[src/rtl/puzzle_draw_pkg.sv]
// rtl/puzzle_draw_pkg.sv - shared states, board geometry and tile-origin helpers for the tile draw scheduler
package puzzle_draw_pkg;

  typedef enum logic [2:0] {
    S_IDLE,
    S_LOAD,
    S_CLEAR,
    S_GPREP,
    S_GLYPH,
    S_NEXT,
    S_FIN
  } state_t;

  localparam int TILE_PITCH           = 30;
  localparam int BOARD_X0             = 20;
  localparam int BOARD_Y0             = 0;
  localparam int GLYPH_CYCLES_DEFAULT = 111;

  function automatic logic [7:0] origin_x(input logic [3:0] idx);
    return 8'(BOARD_X0 + TILE_PITCH * int'(idx[1:0]));
  endfunction

  function automatic logic [6:0] origin_y(input logic [3:0] idx);
    return 7'(BOARD_Y0 + TILE_PITCH * int'(idx[3:2]));
  endfunction

endpackage

[src/rtl/tile_draw_scheduler_if.sv]
// rtl/tile_draw_scheduler_if.sv - request, glyph-drawer and pixel-write signals of the tile draw scheduler
interface tile_draw_scheduler_if;
  logic        start;
  logic [63:0] board;
  logic [7:0]  glyph_x;
  logic [6:0]  glyph_y;
  logic [7:0]  tile_x;
  logic [6:0]  tile_y;
  logic [3:0]  glyph_sel;
  logic        glyph_en;
  logic        glyph_resetn;
  logic [7:0]  x_out;
  logic [6:0]  y_out;
  logic [2:0]  colour;
  logic        plot;
  logic        busy;
  logic        done;

  modport master (
    output start, board, glyph_x, glyph_y,
    input  tile_x, tile_y, glyph_sel, glyph_en, glyph_resetn,
    input  x_out, y_out, colour, plot, busy, done
  );

  modport slave (
    input  start, board, glyph_x, glyph_y,
    output tile_x, tile_y, glyph_sel, glyph_en, glyph_resetn,
    output x_out, y_out, colour, plot, busy, done
  );
endinterface

[src/rtl/tile_scan_counter.sv]
// rtl/tile_scan_counter.sv - 30x30 raster counter (cx fastest) with a flag on the final pixel
module tile_scan_counter
  import puzzle_draw_pkg::*;
(
  input  logic       clk,
  input  logic       resetn,
  input  logic       clr,
  input  logic       en,
  output logic [4:0] cx,
  output logic [4:0] cy,
  output logic       last
);
  localparam logic [4:0] MAXC = 5'(TILE_PITCH - 1);

  assign last = (cx == MAXC) && (cy == MAXC);

  always_ff @(posedge clk or negedge resetn) begin
    if (!resetn) begin
      cx <= '0;
      cy <= '0;
    end else if (clr) begin
      cx <= '0;
      cy <= '0;
    end else if (en) begin
      if (cx == MAXC) begin
        cx <= '0;
        cy <= (cy == MAXC) ? 5'd0 : cy + 5'd1;
      end else begin
        cx <= cx + 5'd1;
      end
    end
  end
endmodule

[src/rtl/tile_draw_scheduler.sv]
// rtl/tile_draw_scheduler.sv - clears and redraws the 4x4 board tile by tile through an external glyph drawer
// Optional DIRTY_ONLY_EN: skip tiles unchanged since the last completed redraw.
module tile_draw_scheduler
  import puzzle_draw_pkg::*;
#(
  parameter logic [2:0] BG_COLOUR    = 3'b000,
  parameter logic [2:0] FG_COLOUR    = 3'b111,
  parameter int         GLYPH_CYCLES = GLYPH_CYCLES_DEFAULT
) (
  input logic                  clk,
  input logic                  resetn,
  tile_draw_scheduler_if.slave bus
);
  localparam int GW = $clog2(GLYPH_CYCLES);

  state_t        state, state_n;
  logic [3:0]    idx, idx_inc;
  logic [63:0]   board_q;
  logic [7:0]    tile_x;
  logic [6:0]    tile_y;
  logic [3:0]    glyph_sel;
  logic [GW-1:0] gcnt;
  logic [4:0]    cx, cy;
  logic          scan_last;
  logic          first_clean, next_clean;
  logic [7:0]    x_out;
  logic [6:0]    y_out;
  logic [2:0]    colour;
  logic          plot, glyph_en, glyph_resetn;

  assign idx_inc = idx + 4'd1;

  tile_scan_counter u_scan (
    .clk    (clk),
    .resetn (resetn),
    .clr    (state == S_LOAD),
    .en     (state == S_CLEAR),
    .cx     (cx),
    .cy     (cy),
    .last   (scan_last)
  );

`ifdef DIRTY_ONLY_EN
  logic [63:0] shadow;

  always_ff @(posedge clk or negedge resetn) begin
    if (!resetn)
      shadow <= '0;
    else if (state == S_FIN)
      shadow <= board_q;
  end

  // Tile 0 is judged from the live board because the latch happens in the same cycle.
  assign first_clean = (bus.board[3:0] == shadow[3:0]);
  assign next_clean  = (board_q[{idx_inc, 2'b00} +: 4] == shadow[{idx_inc, 2'b00} +: 4]);
`else
  assign first_clean = 1'b0;
  assign next_clean  = 1'b0;
`endif

  always_ff @(posedge clk or negedge resetn) begin
    if (!resetn) begin
      state     <= S_IDLE;
      idx       <= '0;
      board_q   <= '0;
      tile_x    <= '0;
      tile_y    <= '0;
      glyph_sel <= '0;
      gcnt      <= '0;
    end else begin
      state <= state_n;
      case (state)
        S_IDLE: if (bus.start) begin
          board_q <= bus.board;
          idx     <= '0;
        end
        S_LOAD: begin
          tile_x    <= origin_x(idx);
          tile_y    <= origin_y(idx);
          glyph_sel <= board_q[{idx, 2'b00} +: 4];
        end
        S_GPREP: gcnt <= '0;
        S_GLYPH: gcnt <= gcnt + 1'b1;
        S_NEXT:  if (idx != 4'd15) idx <= idx_inc;
        default: ;
      endcase
    end
  end

  always_comb begin
    state_n      = state;
    x_out        = '0;
    y_out        = '0;
    colour       = '0;
    plot         = 1'b0;
    glyph_en     = 1'b0;
    glyph_resetn = 1'b0;
    case (state)
      S_IDLE:  if (bus.start) state_n = first_clean ? S_NEXT : S_LOAD;
      S_LOAD:  state_n = S_CLEAR;
      S_CLEAR: begin
        x_out  = tile_x + {3'b000, cx};
        y_out  = tile_y + {2'b00, cy};
        colour = BG_COLOUR;
        plot   = 1'b1;
        if (scan_last) state_n = (glyph_sel == 4'd0) ? S_NEXT : S_GPREP;
      end
      S_GPREP: state_n = S_GLYPH;
      S_GLYPH: begin
        x_out        = bus.glyph_x;
        y_out        = bus.glyph_y;
        colour       = FG_COLOUR;
        plot         = 1'b1;
        glyph_en     = 1'b1;
        glyph_resetn = 1'b1;
        if (gcnt == GW'(GLYPH_CYCLES - 1)) state_n = S_NEXT;
      end
      S_NEXT: begin
        if (idx == 4'd15)    state_n = S_FIN;
        else if (next_clean) state_n = S_NEXT;
        else                 state_n = S_LOAD;
      end
      S_FIN:   state_n = S_IDLE;
      default: state_n = S_IDLE;
    endcase
  end

  assign bus.tile_x       = tile_x;
  assign bus.tile_y       = tile_y;
  assign bus.glyph_sel    = glyph_sel;
  assign bus.glyph_en     = glyph_en;
  assign bus.glyph_resetn = glyph_resetn;
  assign bus.x_out        = x_out;
  assign bus.y_out        = y_out;
  assign bus.colour       = colour;
  assign bus.plot         = plot;
  assign bus.busy         = (state != S_IDLE);
  assign bus.done         = (state == S_FIN);
endmodule

[src/flat_wrapper.sv]
// flat-port wrapper written by rule: the top's interface ports become plain ports
module tile_draw_scheduler_flat import puzzle_draw_pkg::*;
#(
  parameter logic [2:0] BG_COLOUR    = 3'b000,
  parameter logic [2:0] FG_COLOUR    = 3'b111,
  parameter int         GLYPH_CYCLES = GLYPH_CYCLES_DEFAULT
)
  (clk, resetn, bus_start, bus_board, bus_glyph_x, bus_glyph_y, bus_tile_x, bus_tile_y, bus_glyph_sel, bus_glyph_en, bus_glyph_resetn, bus_x_out, bus_y_out, bus_colour, bus_plot, bus_busy, bus_done);
  tile_draw_scheduler_if bus_i ();
  input logic clk;
  input logic resetn;
  input wire logic [$bits(bus_i.start)-1:0] bus_start;
  input wire logic [$bits(bus_i.board)-1:0] bus_board;
  input wire logic [$bits(bus_i.glyph_x)-1:0] bus_glyph_x;
  input wire logic [$bits(bus_i.glyph_y)-1:0] bus_glyph_y;
  output wire logic [$bits(bus_i.tile_x)-1:0] bus_tile_x;
  output wire logic [$bits(bus_i.tile_y)-1:0] bus_tile_y;
  output wire logic [$bits(bus_i.glyph_sel)-1:0] bus_glyph_sel;
  output wire logic [$bits(bus_i.glyph_en)-1:0] bus_glyph_en;
  output wire logic [$bits(bus_i.glyph_resetn)-1:0] bus_glyph_resetn;
  output wire logic [$bits(bus_i.x_out)-1:0] bus_x_out;
  output wire logic [$bits(bus_i.y_out)-1:0] bus_y_out;
  output wire logic [$bits(bus_i.colour)-1:0] bus_colour;
  output wire logic [$bits(bus_i.plot)-1:0] bus_plot;
  output wire logic [$bits(bus_i.busy)-1:0] bus_busy;
  output wire logic [$bits(bus_i.done)-1:0] bus_done;
  assign bus_i.start = bus_start;
  assign bus_i.board = bus_board;
  assign bus_i.glyph_x = bus_glyph_x;
  assign bus_i.glyph_y = bus_glyph_y;
  assign bus_tile_x = bus_i.tile_x;
  assign bus_tile_y = bus_i.tile_y;
  assign bus_glyph_sel = bus_i.glyph_sel;
  assign bus_glyph_en = bus_i.glyph_en;
  assign bus_glyph_resetn = bus_i.glyph_resetn;
  assign bus_x_out = bus_i.x_out;
  assign bus_y_out = bus_i.y_out;
  assign bus_colour = bus_i.colour;
  assign bus_plot = bus_i.plot;
  assign bus_busy = bus_i.busy;
  assign bus_done = bus_i.done;
  tile_draw_scheduler #(.BG_COLOUR(BG_COLOUR), .FG_COLOUR(FG_COLOUR), .GLYPH_CYCLES(GLYPH_CYCLES)) u_core (.clk(clk), .resetn(resetn), .bus(bus_i));
endmodule
[config.mk]
export PLATFORM = ihp-sg13g2
export DESIGN_NAME = tile_draw_scheduler_flat
export DESIGN_NICKNAME = d
export VERILOG_FILES = /design/src/rtl/puzzle_draw_pkg.sv /design/src/rtl/tile_draw_scheduler_if.sv /design/src/rtl/tile_scan_counter.sv /design/src/rtl/tile_draw_scheduler.sv /design/src/flat_wrapper.sv
export SDC_FILE = /design/constraint.sdc
export NUM_CORES = 1
export LEC_CHECK = 0
export ABC_AREA = 1
export BUFFER_PORTS_ARGS = -buffer_cell sg13g2_buf_2
export CAP_MARGIN = 5
export CORE_ASPECT_RATIO = 1.4
export CORE_UTILIZATION = 50
export DETAILED_ROUTE_END_ITERATION = 6
export GPL_TIMING_DRIVEN = 1
export PLACE_DENSITY_LB_ADDON = 0.12
export SLEW_MARGIN = 40
export SYNTH_ARGS = -nofsm -noshare
export SYNTH_HDL_FRONTEND = slang
export SYNTH_SLANG_ARGS = --single-unit
[constraint.sdc]
create_clock -name clk -period 3 [get_ports clk]
set_clock_uncertainty 0.1 [all_clocks]
set_input_delay 0.15 -clock clk [delete_from_list [all_inputs] [get_ports clk]]
set_output_delay 0.15 -clock clk [all_outputs]
set_load 0.1 [all_outputs]
# Yosys cells after proc, flatten, opt, wreduce, memory -nomap -nowiden
# Index checks and enable logic that the tools add are counted.
# W data, S select, Z words.
[word_totals]
ram_bits = 0
latchBits = 0
romBits = 0
ff_bits = 106
output_inout_bits = 42
elab_cells = 69
n_memories = 0
inputBits = 82
[op_classes]
n_addsub = 7
shift = 1
n_reduce_logical = 13
order_cmp = 0
multipliers = 2
div_mod_pow = 0
n_bitwise = 0
muxes = 22
n_eq_ne = 15
[ops]
columns = ["op", "count"]
rows = [
  ["$shiftx A64 B7 Y4", 1],
  ["$mux W5", 7],
  ["$pmux W7 S2", 2],
  ["$mux W3", 6],
  ["$pmux W3 S6", 1],
  ["$pmux W8 S2", 1],
  ["$mul A4 B2 Y6 const A", 2],
  ["$add A5 B1 Y5 const B", 2],
  ["$eq A5 B5 Y1 const B", 2],
  ["$eq A3 B3 Y1 const B", 3],
  ["$add A6 B8 Y8 const A", 1],
  ["$add A8 B5 Y8", 1],
  ["$mux W4", 2],
  ["$pmux W4 S2", 1],
  ["$reduce_bool A2 Y1", 4],
  ["$add A7 B1 Y7 const B", 1],
  ["$add A7 B5 Y7", 1],
  ["$eq A7 B7 Y1 const B", 1],
  ["$eq A3 B2 Y1 const B", 2],
  ["$ne A2 B1 Y1 const B", 3],
  ["$reduce_and A3 Y1", 2],
  ["$add A4 B1 Y4 const B", 1],
  ["$eq A4 B4 Y1 const B", 1],
  ["$logic_not A4 Y1", 1],
  ["other kinds (9)", 11],
]

# Logic depth before layout (Yosys ltp)
# Gate-level depths: netlist of the first run.
[depth]
depth_word = 5
ltp_mapped = 10
depth_no_buf = 10

# Hierarchy
# Synthesis of the first run repeated with hierarchy kept, for this count alone.
[unflattened]
hier_cells = 576
area_unflattened_um2 = 9722.6
[by_module_without_submodules]
columns = ["module", "n_inst", "cells_each", "seq_area_each_um2", "area_per_inst_um2"]
rows = [
  ["tile_draw_scheduler", 1, 506, 4507.0, 8712.0],
  ["tile_scan_counter", 1, 70, 489.9, 1010.6],
]

# Least setup slack after synthesis of the first run
# Ideal clock, no wire load.
[synth_path]
path_kind = "reg-to-output"
startpoint = "register u_core.tile_x[5], in the netlist u_core.bus.tile_x[5]"
endpoint = "output bus_x_out[7]"
t_arrival_ns = 1.882
n_path_buf = 0
path_stages_with_launch = 9
required_time_ns = 2.750
path_slack_ns = 0.868
cell_sequence = "dfrbpq_1 -> nand2_2 -> o21ai_1 -> nand2_2 -> nand2_2 -> nand2_2 -> nand2_2 -> nand3_1 -> o21ai_1"
[synth_between]
elab_chain_len = 2
[synth_lines]
columns = ["element", "line_no", "text"]
rows = [
  ["start: declaration", "tile_draw_scheduler.sv:19", "logic [7:0] tile_x;"],
  ["start signal: assignment", "tile_draw_scheduler.sv:78", "tile_x <= origin_x(idx);"],
  ["$add A8 B5 Y8", "tile_draw_scheduler.sv:102", "x_out = tile_x + {3'b000, cx};"],
  ["$pmux W8 S2", "tile_draw_scheduler.sv:98", "case (state)"],
  ["end: declaration", "flat_wrapper.sv:21", "output wire logic [$bits(bus_i.x_out)-1:0] bus_x_out;"],
]
# Every way passes these cells.

# Final worst setup path of the first run
[layout_path]
startpoint = "register u_core.state[1]"
endpoint = "output bus_x_out[0]"
[layout_between]
elab_chain_len = 2
word_cells_on_any_way = 3
cone_classes = "2 x eq/ne; 1 x mux"
[layout_lines]
columns = ["element", "line_no", "text"]
rows = [
  ["start: declaration", "tile_draw_scheduler.sv:16", "state_t state, state_n;"],
  ["start signal: assignment", "tile_draw_scheduler.sv:71", "state <= state_n;"],
  ["$eq A3 B3 Y1 or $eq A3 B2 Y1 (tied branches)", "tile_draw_scheduler.sv:98", ""],
  ["$pmux W8 S2 (*)", "tile_draw_scheduler.sv:98", ""],
]
# Every way passes the cells marked *; elsewhere a longest branch is shown, timed or not.

==> results.py, run 1 <==
metrics = {
    "status": {
        "status": "complete, but fails checks",
        "violations": "fanout limit",
    },
    "final_layout": {
        "area_delta_synth_final_pct": 30.63,
        "fin_nets": 860,
        "diodes": 0,
        "fillCellCount": 916,
        "finalInstanceArea_sq_mm": 0.01254,
        "drive_above_1_share_pct": 22.52,
        "multi_input_area_sq_mm": 0.003899,
        "final-seq-area_sq_mm": 0.004997,
    },
    "logic_synthesis": {
        "yosys_warnings": 1,
        "yosysMostFrequentCell": "dfrbpq_1",
        "yosys_register_bits": 102,
        "synth_area_leaders": "dfrbpq_1 (52%), mux2_1 (11%), nand2_1 (5.1%), o21ai_1 (4.0%), a21oi_1 (3.9%)",
        "avgSynthCellArea_sq_um": 17.15,
        "yosysUniqueCellTypes": 34,
        "ys_seq_area_share_pct": 52.04,
        "syn_inst": 560,
        "yosys-top-cells-count": "dfrbpq_1 (102), nand2_1 (67), mux2_1 (58)",
        "synth_flop_cell": "dfrbpq_1",
        "syn-cell-area_sq_mm": 0.009602,
        "synth_top_cell_by_area": "dfrbpq_1",
        "synth_top_area_share_pct": 52.04,
    },
    "timing": {
        "holdWs_ps": 89.42,
        "slew_viol_final": 0,
        "tns_ps": 0,
        "tightest_slew_ps": 447.0,
        "drv_fanout": 1,
        "period_share_pct": 62.95,
        "rsz0062_at_grt": "no",
        "fin_crit_ps": 1888,
        "max_freq_ghz": 0.5296,
        "setup_viol": 0,
        "max_slew_margin_pct": 82.17,
        "hold_viol": 0,
    },
    "floorplan": {
        "nWellTaps": 0,
        "rows": 43,
        "chipWidth_microns": 152.1,
        "die_height_microns": 199.0,
        "fp.dieArea_sq_mm": 0.03027,
        "pin_count": 124,
        "core_area_sq_mm": 0.01896,
        "start_util_pct": 50.65,
    },
    "power_and_ir_drop": {
        "ir_drop_mv": 11.37,
        "cellPowerDensity_mw_per_mm2": 252.8,
        "power_uw": 3171,
        "p_leak_uw": 0.4987,
    },
    "drt": {
        "wl_per_cell_microns": 25.63,
        "vias": 4504,
        "totalWireLength_microns": 20150,
        "antenna_left": 0,
        "avgViaCountPerCell": 5.730,
        "drt_iter0_drc": 287,
        "post-route-drc-count": 0,
        "dr.pass1.iters": 4,
    },
    "cts": {
        "cts_tree": "built",
        "h-tree-depth": 4,
        "root_buffer": "buf_8",
        "cts_buffers": 17,
        "post-cts-setup-buffers": 0,
        "cts.sinks": 102,
        "clk_pin_slew_worst_paths_ps": 30,
        "cts.path.max_buffers": 2,
        "clock_latency_ps": 300,
    },
    "global_routing": {
        "grt_pass1_wl_microns": 31560,
        "overflow": 0,
        "grt_max_degree": 17,
        "grt_pass1_vias": 4754,
        "antenna_found_initial": 0,
        "track_usage_pct": 9.238,
    },
    "placement": {
        "dpl.hpwl_microns": 15420,
        "placed_area_sq_mm": 0.01068,
        "gp_congestion": 0.5758,
        "port_buffers": 120,
    },
    "setup_path": {
        "end_kind": "output port",
        "crit_required_ps": 2750,
        "crit_type": "reg -> out",
        "cp-start-kind": "flip-flop",
        "worst_ep_arrival_time_ps": 1640,
        "r2r_setup_slack_ps": 1250,
        "cp_max_fo": 8,
    },
    "flow_run": {
        "cap_violations": 0,
    },
    "min_path": {
        "hold_path_class": "in -> reg",
    },
}
==> final cells by class <==
cell class	count	area share (%)
clock buffers	17	5.974
clock inverters	10	0.4340
inverters	53	2.734
multi-input cells	371	31.09
flip-flops and latches	102	39.84
tie cells	3	0.1736
repair buffers	230	19.76
==> final timing paths <==
check / startpoint / end / cells after the start
setup / recovery: u_core.state[1] / bus_x_out[0] / 7
setup reg to reg: u_core.state[1] / u_core.board_q[40] / 6
hold reg to reg: u_core.board_q[2] / u_core.board_q[2] / 2
min in group asynchronous: resetn / u_core.board_q[33] / 2
max in group asynchronous: resetn / u_core.u_scan.cx[4] / 6
hold / removal: bus_start / u_core.state[0] / 4
==> worst max-delay path, stage by stage (launching register included) <==
cell	delay [ps]
dfrbpq_1	240
nor2_2	120
nand2_1	320
inv_4	100
buf_1	180
nand2_1	80
o21ai_1	50
buf_2	240
==> repair_timing <==
action | in CTS | in global routing
hold buffers | 65 | 0
hold endpoints to repair | 69 | 0
gates resized for setup | 0 | 0
==> state kept, by name (all words and copies together), names as in the netlist <==
| register | cells |
|---|---|
| u_core.u_scan.cx | 5 |
| u_core.idx | 4 |
| u_core.gcnt | 7 |
| u_core.bus.tile_y | 5 |
| u_core.state | 3 |
| u_core.u_scan.cy | 5 |
| u_core.board_q | 64 |
| u_core.bus.glyph_sel | 4 |
| u_core.bus.tile_x | 5 |
==> cells in the final DEF (no fill, tap or decap), types with 7 or more instances in the layout <==
cell,n
mux2_1,58
a21oi_1,41
buf_2,121
nand3_1,23
inv_2,7
nand2_2,14
dfrbpq_1,102
buf_1,44
o21ai_1,42
nor2_1,40
a22oi_1,17
nand2_1,67
inv_1,51
nor3_1,13
buf_16,16
nand2b_1,19
dlygate4sd3_1,65
==> cell families after synthesis <==
kind of cell,after synthesis,synth area share (%)
AND/OR/NAND/NOR,200,17.99
AO/OA/AOI/OAI,107,10.75
flip-flops,102,52.04
buffers and inverters,86,7.276
multiplexers,58,10.96
XOR/XNOR,6,0.9071
other,1,0.07559
==> report_power, final <==
part	total (uW)	switching, uW	internal, uW
clock	1190	385	808
combinational	167	84.2	82.5
sequential	1810	0	1810
==> metal layers <==
metal | GRT usage (%) | vias to the layer above | wire, microns
Metal5 | 0 | - | 0
Metal3 | 13.14 | 107 | 8230
Metal4 | 0.09194 | 0 | 816
Metal1 | - | 2398 | -
Metal2 | 25.36 | 1999 | 11100
==> metrics by stage <==
| stage | setup WS, ps | util (%) | cells |
|---|---|---|---|
| global route | 905.0 | 66.16 | 786 |
| global placement | 1333 | 56.32 | 694 |
| finish | 1112 | 66.16 | 786 |
| detailed placement | 1265 | 56.32 | 694 |
| CTS | 1053 | 66.16 | 786 |
| floorplan | 868.5 | - | 562 |
No activity file was read; power rests on OpenSTA's default activity.
==> inputs of run 2 (changes only) <==
clock period = 1.93 ns   (was 3 ns; I/O delays follow)
==> run 2 against run 1 <==
The run still ends with fanout limit unresolved. Non-clock buffer count rose by 5. Via count is 2.3% higher. First-iteration DRC count is 18% lower. Sequential power rose by 55%. Cell area increased by 0.77%. Worst setup slack got worse by 860 ps. Global-route usage increased by 0.51 points. Final cell count grew 1.3%. Combinational power rose by 55%. Core utilization is 0.51 points higher. Largest power group unchanged.
==> results.py, run 2 (synthesis gave the netlist of run 1 again) <==
metrics = {
    "setup_path": {
        "crit_required_ps": 1730,
        "crit_type": "reg -> out",
        "cp-start-kind": "flip-flop",
        "rr_startpoint": "u_core.state[1]",
        "r2r_setup_slack_ps": 500,
        "cp_max_fo": 8,
        "startpoint": "u_core.bus.tile_x[5]",
        "end_kind": "output port",
        "worst_ep_arrival_time_ps": 1480,
    },
    "timing": {
        "hold_viol": 0,
        "fin_crit_ps": 1678,
        "max_freq_ghz": 0.5958,
        "period_share_pct": 86.96,
        "tightest_slew_ps": 300.8,
        "drv_fanout": 1,
        "tns_ps": 0,
        "fin_ws_ps": 251.6,
        "max_slew_margin_pct": 88.00,
        "slew_viol_final": 0,
        "setup_viol": 0,
        "holdWs_ps": 30.61,
        "rsz0062_at_grt": "no",
    },
    "floorplan": {
        "chipWidth_microns": 152.1,
        "die_height_microns": 199.0,
        "start_util_pct": 50.65,
        "core_area_sq_mm": 0.01896,
        "nWellTaps": 0,
        "rows": 43,
        "fp.dieArea_sq_mm": 0.03027,
        "pin_count": 124,
    },
    "cts": {
        "clk_pin_slew_worst_paths_ps": 30,
        "cts_tree": "built",
        "cts_buffers": 17,
        "cts.path.max_buffers": 2,
        "root_buffer": "buf_8",
        "h-tree-depth": 4,
        "clock_latency_ps": 300,
        "cts.sinks": 102,
    },
    "power_and_ir_drop": {
        "p_leak_uw": 0.4915,
        "ir_drop_mv": 14.11,
        "cellPowerDensity_mw_per_mm2": 394.9,
    },
    "flow_run": {
        "cap_violations": 0,
    },
    "drt": {
        "dr.pass1.iters": 4,
        "wl_per_cell_microns": 26.48,
        "avgViaCountPerCell": 5.790,
        "vias": 4609,
        "drt_iter0_drc": 236,
        "post-route-drc-count": 0,
        "totalWireLength_microns": 21080,
        "antenna_left": 0,
    },
    "placement": {
        "dpl.hpwl_microns": 16660,
        "gp_congestion": 0.5497,
        "port_buffers": 120,
        "pre_cts_ws_ps": 440.1,
    },
    "global_routing": {
        "gr-usage-metal4_pct": 0.6283,
        "metal2_usage_pct": 26.92,
        "grt.busiest_layer": "Metal2",
        "grt_pass1_wl_microns": 33070,
        "antenna_found_initial": 0,
        "grt_max_degree": 17,
        "grt_pass1_vias": 4821,
        "use_metal3_pct": 13.34,
        "overflow": 0,
        "track_usage_pct": 9.744,
    },
    "final_layout": {
        "fin_util_pct": 66.67,
        "mostFrequentLayoutCells": "buf_2 (122), dfrbpq_1 (98), nand2_1 (67)",
        "area_delta_synth_final_pct": 31.63,
        "fin_nets": 865,
        "reg_top3": "u_core.board_q (64), u_core.gcnt (7)",
        "fillCellCount": 911,
        "final_common_cell": "buf_2",
        "largest_reg_flops": 64,
        "drive_above_1_share_pct": 23.12,
        "diodes": 0,
        "top_register": "u_core.board_q",
    },
    "min_path": {
        "hold_path_class": "in -> reg",
        "hold_start": "bus_start",
    },
    "status": {
        "violations": "fanout limit",
        "status": "complete, but fails checks",
    },
}
run 2: worst paths after layout:
check | endpoint | cells after the start
min reg2reg | u_core.board_q[2] | 2
max in group asynchronous | u_core.gcnt[2] | 4
max reg2reg | u_core.board_q[60] | 5
min | u_core.state[0] | 4
min in group asynchronous | u_core.board_q[44] | 2
max | bus_x_out[7] | 9
run 2: what timing repair did:
action	4_1_cts	5_1_grt
setup buffers	0	0
resized for setup	0	0
hold buffers	65	0
endpoints found under the setup margin	0	0
hold endpoints to repair	65	0
run 2: final cells by class:
class | count | area, sq um | area share, %
Clock buffer | 22 | 785.6 | 6.216
Clock inverter | 10 | 54.43 | 0.4307
Inverter | 53 | 342.9 | 2.713
Multi-Input combinational cell | 371 | 3899 | 30.85
Sequential cell | 102 | 5004 | 39.59
Tie cell | 3 | 21.77 | 0.1723
Timing Repair Buffer | 235 | 2531 | 20.03
run 2: power by group:
part           total (uW)  switching, uW  internal (uW)
Clock                1920            631           1290
Combinational         259            130            129
Sequential           2810              0           2810
run 2: metal layers:
metal   wire, microns  part of all wire (%)
Metal2          12180                    58
Metal3           8177                    39
Metal4            725                   3.4
Metal5              0                     0
run 2: critical path: stages, from the launching register on:
cell	delay [ps]
dfrbpq_2	230
nand2_2	100
o21ai_1	160
nand2_2	90
nand2_2	50
nand2_2	60
nand2_2	50
nand3_1	90
o21ai_1	120
buf_2	240
run 2: through the flow:
stage,cell area [sq um],instances,power (uW)
floorplan,9624,562,2917
global placement,10740,699,3016
detailed placement,10740,699,3018
CTS,12640,796,5010
global route,12640,796,5108
finish,12640,796,4991
==> inputs of run 3 (changes only) <==
TNS_END_PERCENT = 50   (was unset)
clock period = 2.2 ns   (was 1.93 ns; I/O delays follow)
==> run 3 against run 2 <==
The run still ends with fanout limit unresolved. Sequential power decreased by 12%. Via count is 0.22% lower. Register-to-register slack gained 120 ps. Global-route usage is 0.49 points lower. Critical path depth fell by 2. Cell area fell by 0.49%. Routed wire length shrank 4.0%. Power down 13%. Count of clock-buffer cells in the layout fell by 5. Core utilization decreased by 0.33 points. Hold slack improved by 27 ps. Largest cell class unchanged.
==> results.py, run 3 (synthesis gave the netlist of run 1 again) <==
metrics = {
    "timing": {
        "period_share_pct": 81.45,
        "slew_viol_final": 0,
        "tns_ps": 0,
        "setup_viol": 0,
        "rsz0062_at_grt": "no",
        "fin_crit_ps": 1792,
        "max_freq_ghz": 0.5580,
        "fin_ws_ps": 408.0,
        "tightest_slew_ps": 446.3,
        "hold_viol": 0,
        "max_slew_margin_pct": 82.20,
        "drv_fanout": 1,
    },
    "cts": {
        "clk_pin_slew_worst_paths_ps": 30,
        "cts.sinks": 102,
        "cts_tree": "built",
        "post-cts-setup-buffers": 0,
        "h-tree-depth": 4,
        "clock_latency_ps": 300,
        "cts.path.max_buffers": 2,
        "root_buffer": "buf_8",
        "cts_buffers": 17,
    },
    "floorplan": {
        "chipWidth_microns": 152.1,
        "nWellTaps": 0,
        "rows": 43,
        "core_area_sq_mm": 0.01896,
        "start_util_pct": 50.65,
        "pin_count": 124,
        "die_height_microns": 199.0,
        "fp.dieArea_sq_mm": 0.03027,
    },
    "drt": {
        "vias": 4599,
        "post-route-drc-count": 0,
        "antenna_left": 0,
        "wl_per_cell_microns": 25.61,
        "dr.pass1.iters": 5,
        "metal2Wirelength_microns": 11100,
        "drt_iter0_drc": 255,
        "metal4_length_microns": 740,
        "totalWireLength_microns": 20230,
        "avgViaCountPerCell": 5.822,
        "dr.max_layer_used": "Metal4",
        "metal3_length_microns": 8391,
    },
    "final_layout": {
        "fin_nets": 864,
        "diodes": 0,
        "top_register": "u_core.board_q",
        "fin_util_pct": 66.34,
        "fillCellCount": 893,
        "area_delta_synth_final_pct": 30.99,
        "drive_above_1_share_pct": 22.78,
        "largest_reg_flops": 64,
        "mostFrequentLayoutCells": "buf_2 (124), dfrbpq_1 (102), nand2_1 (67)",
        "reg_top3": "u_core.board_q (64), u_core.gcnt (7)",
        "final-seq-area_sq_mm": 0.004997,
        "final_common_cell": "buf_2",
        "multi_input_area_sq_mm": 0.003899,
    },
    "power_and_ir_drop": {
        "p_leak_uw": 0.4982,
        "cellPowerDensity_mw_per_mm2": 344.4,
        "switching_share_pct": 14.95,
        "switchingPower_uw": 647.8,
        "p_clk_share_pct": 37.8,
        "p_int_uw": 3684,
        "ir_drop_mv": 7.108,
        "pwr-share-seq_pct": 57.0,
        "p_comb_share_pct": 5.2,
    },
    "placement": {
        "pre_cts_ws_ps": 655.1,
        "dpl.hpwl_microns": 15500,
        "port_buffers": 120,
        "gp_congestion": 0.5749,
    },
    "setup_path": {
        "cpMostUsedCell": "buf_2",
        "crit_required_ps": 1990,
        "cp_cell_sequence": "inv_8, nor3_2, buf_2, buf_1, nand2_1, o21ai_1, buf_2",
        "end_kind": "output port",
        "worst_ep_arrival_time_ps": 1580,
        "crit_type": "reg -> out",
        "slowest_delay_ps": 280,
        "cp_max_fo": 8,
        "cp-start-kind": "flip-flop",
        "critPathSlowestCell": "dfrbpq_1",
    },
    "status": {
        "violations": "fanout limit",
        "status": "complete, but fails checks",
    },
    "global_routing": {
        "grt_max_degree": 17,
        "antenna_found_initial": 0,
        "grt_pass1_wl_microns": 31850,
        "overflow": 0,
        "track_usage_pct": 9.255,
        "grt_pass1_vias": 4766,
    },
    "min_path": {
        "hold_path_class": "in -> reg",
    },
    "flow_run": {
        "cap_violations": 0,
    },
}
==> run 3: per-stage QoR <==
| stage | area (sq um) | hold slack, ps | instances | total power, uW |
|---|---|---|---|---|
| after CTS | 12580 | 44.51 | 790 | 4352 |
| after floorplan | 9616 | 107.0 | 562 | 2559 |
| final | 12580 | 57.52 | 790 | 4332 |
| after global routing | 12580 | 58.55 | 790 | 4425 |
| after global placement | 10710 | 181.9 | 698 | 2645 |
| after detailed placement | 10710 | 190.4 | 698 | 2647 |
==> run 3: per-layer routing <==
metal / global-route usage [%] / vias to the layer above
Metal1: - / 2406
Metal2: 25.39 / 2074
Metal3: 13.24 / 119
Metal4: 0 / 0
Metal5: 0 / -
==> run 3: power by group through the flow <==
stage | clock network (uW) | registers (uW) | logic [uW]
after floorplan | 0 | 2490 | 65.5
after global placement | 0 | 2490 | 153
after detailed placement | 0 | 2490 | 155
after CTS | 1660 | 2470 | 226
after global routing | 1720 | 2470 | 239
final | 1640 | 2470 | 226
==> run 3: critical path, delay by kind of cell (launching register included) <==
kind / cells / cell delay (ps)
AND/OR/NAND/NOR: 2 / 280
flip-flops: 1 / 280
AO/OA/AOI/OAI: 1 / 110
buffers and inverters: 4 / 620
==> run 3: path summary, 6_finish.rpt <==
kind / slack (ps) / depth (start not counted) / startpoint / end
max reg2reg: 620 / 5 / u_core.state[1] / u_core.board_q[9]
min: 60 / 4 / bus_start / u_core.state[0]
min reg2reg: 190 / 2 / u_core.board_q[48] / u_core.board_q[48]
max: 410 / 7 / u_core.state[1] / bus_y_out[5]
max in group asynchronous: 990 / 5 / resetn / u_core.u_scan.cy[0]
min in group asynchronous: 310 / 2 / resetn / u_core.board_q[39]
==> run 3: repair_timing <==
action,in CTS,in global routing
resized for setup,0,0
hold buffers,65,0
hold endpoints to repair,67,0
==> run 3: final cells by class <==
| class | count | share of cell area, % |
|---|---|---|
| Timing Repair Buffer | 234 | 19.98 |
| Multi-Input combinational cell | 371 | 31.00 |
| Sequential cell | 102 | 39.73 |
| Tie cell | 3 | 0.1731 |
| Clock buffer | 17 | 5.958 |
| Inverter | 53 | 2.726 |
| Clock inverter | 10 | 0.4328 |
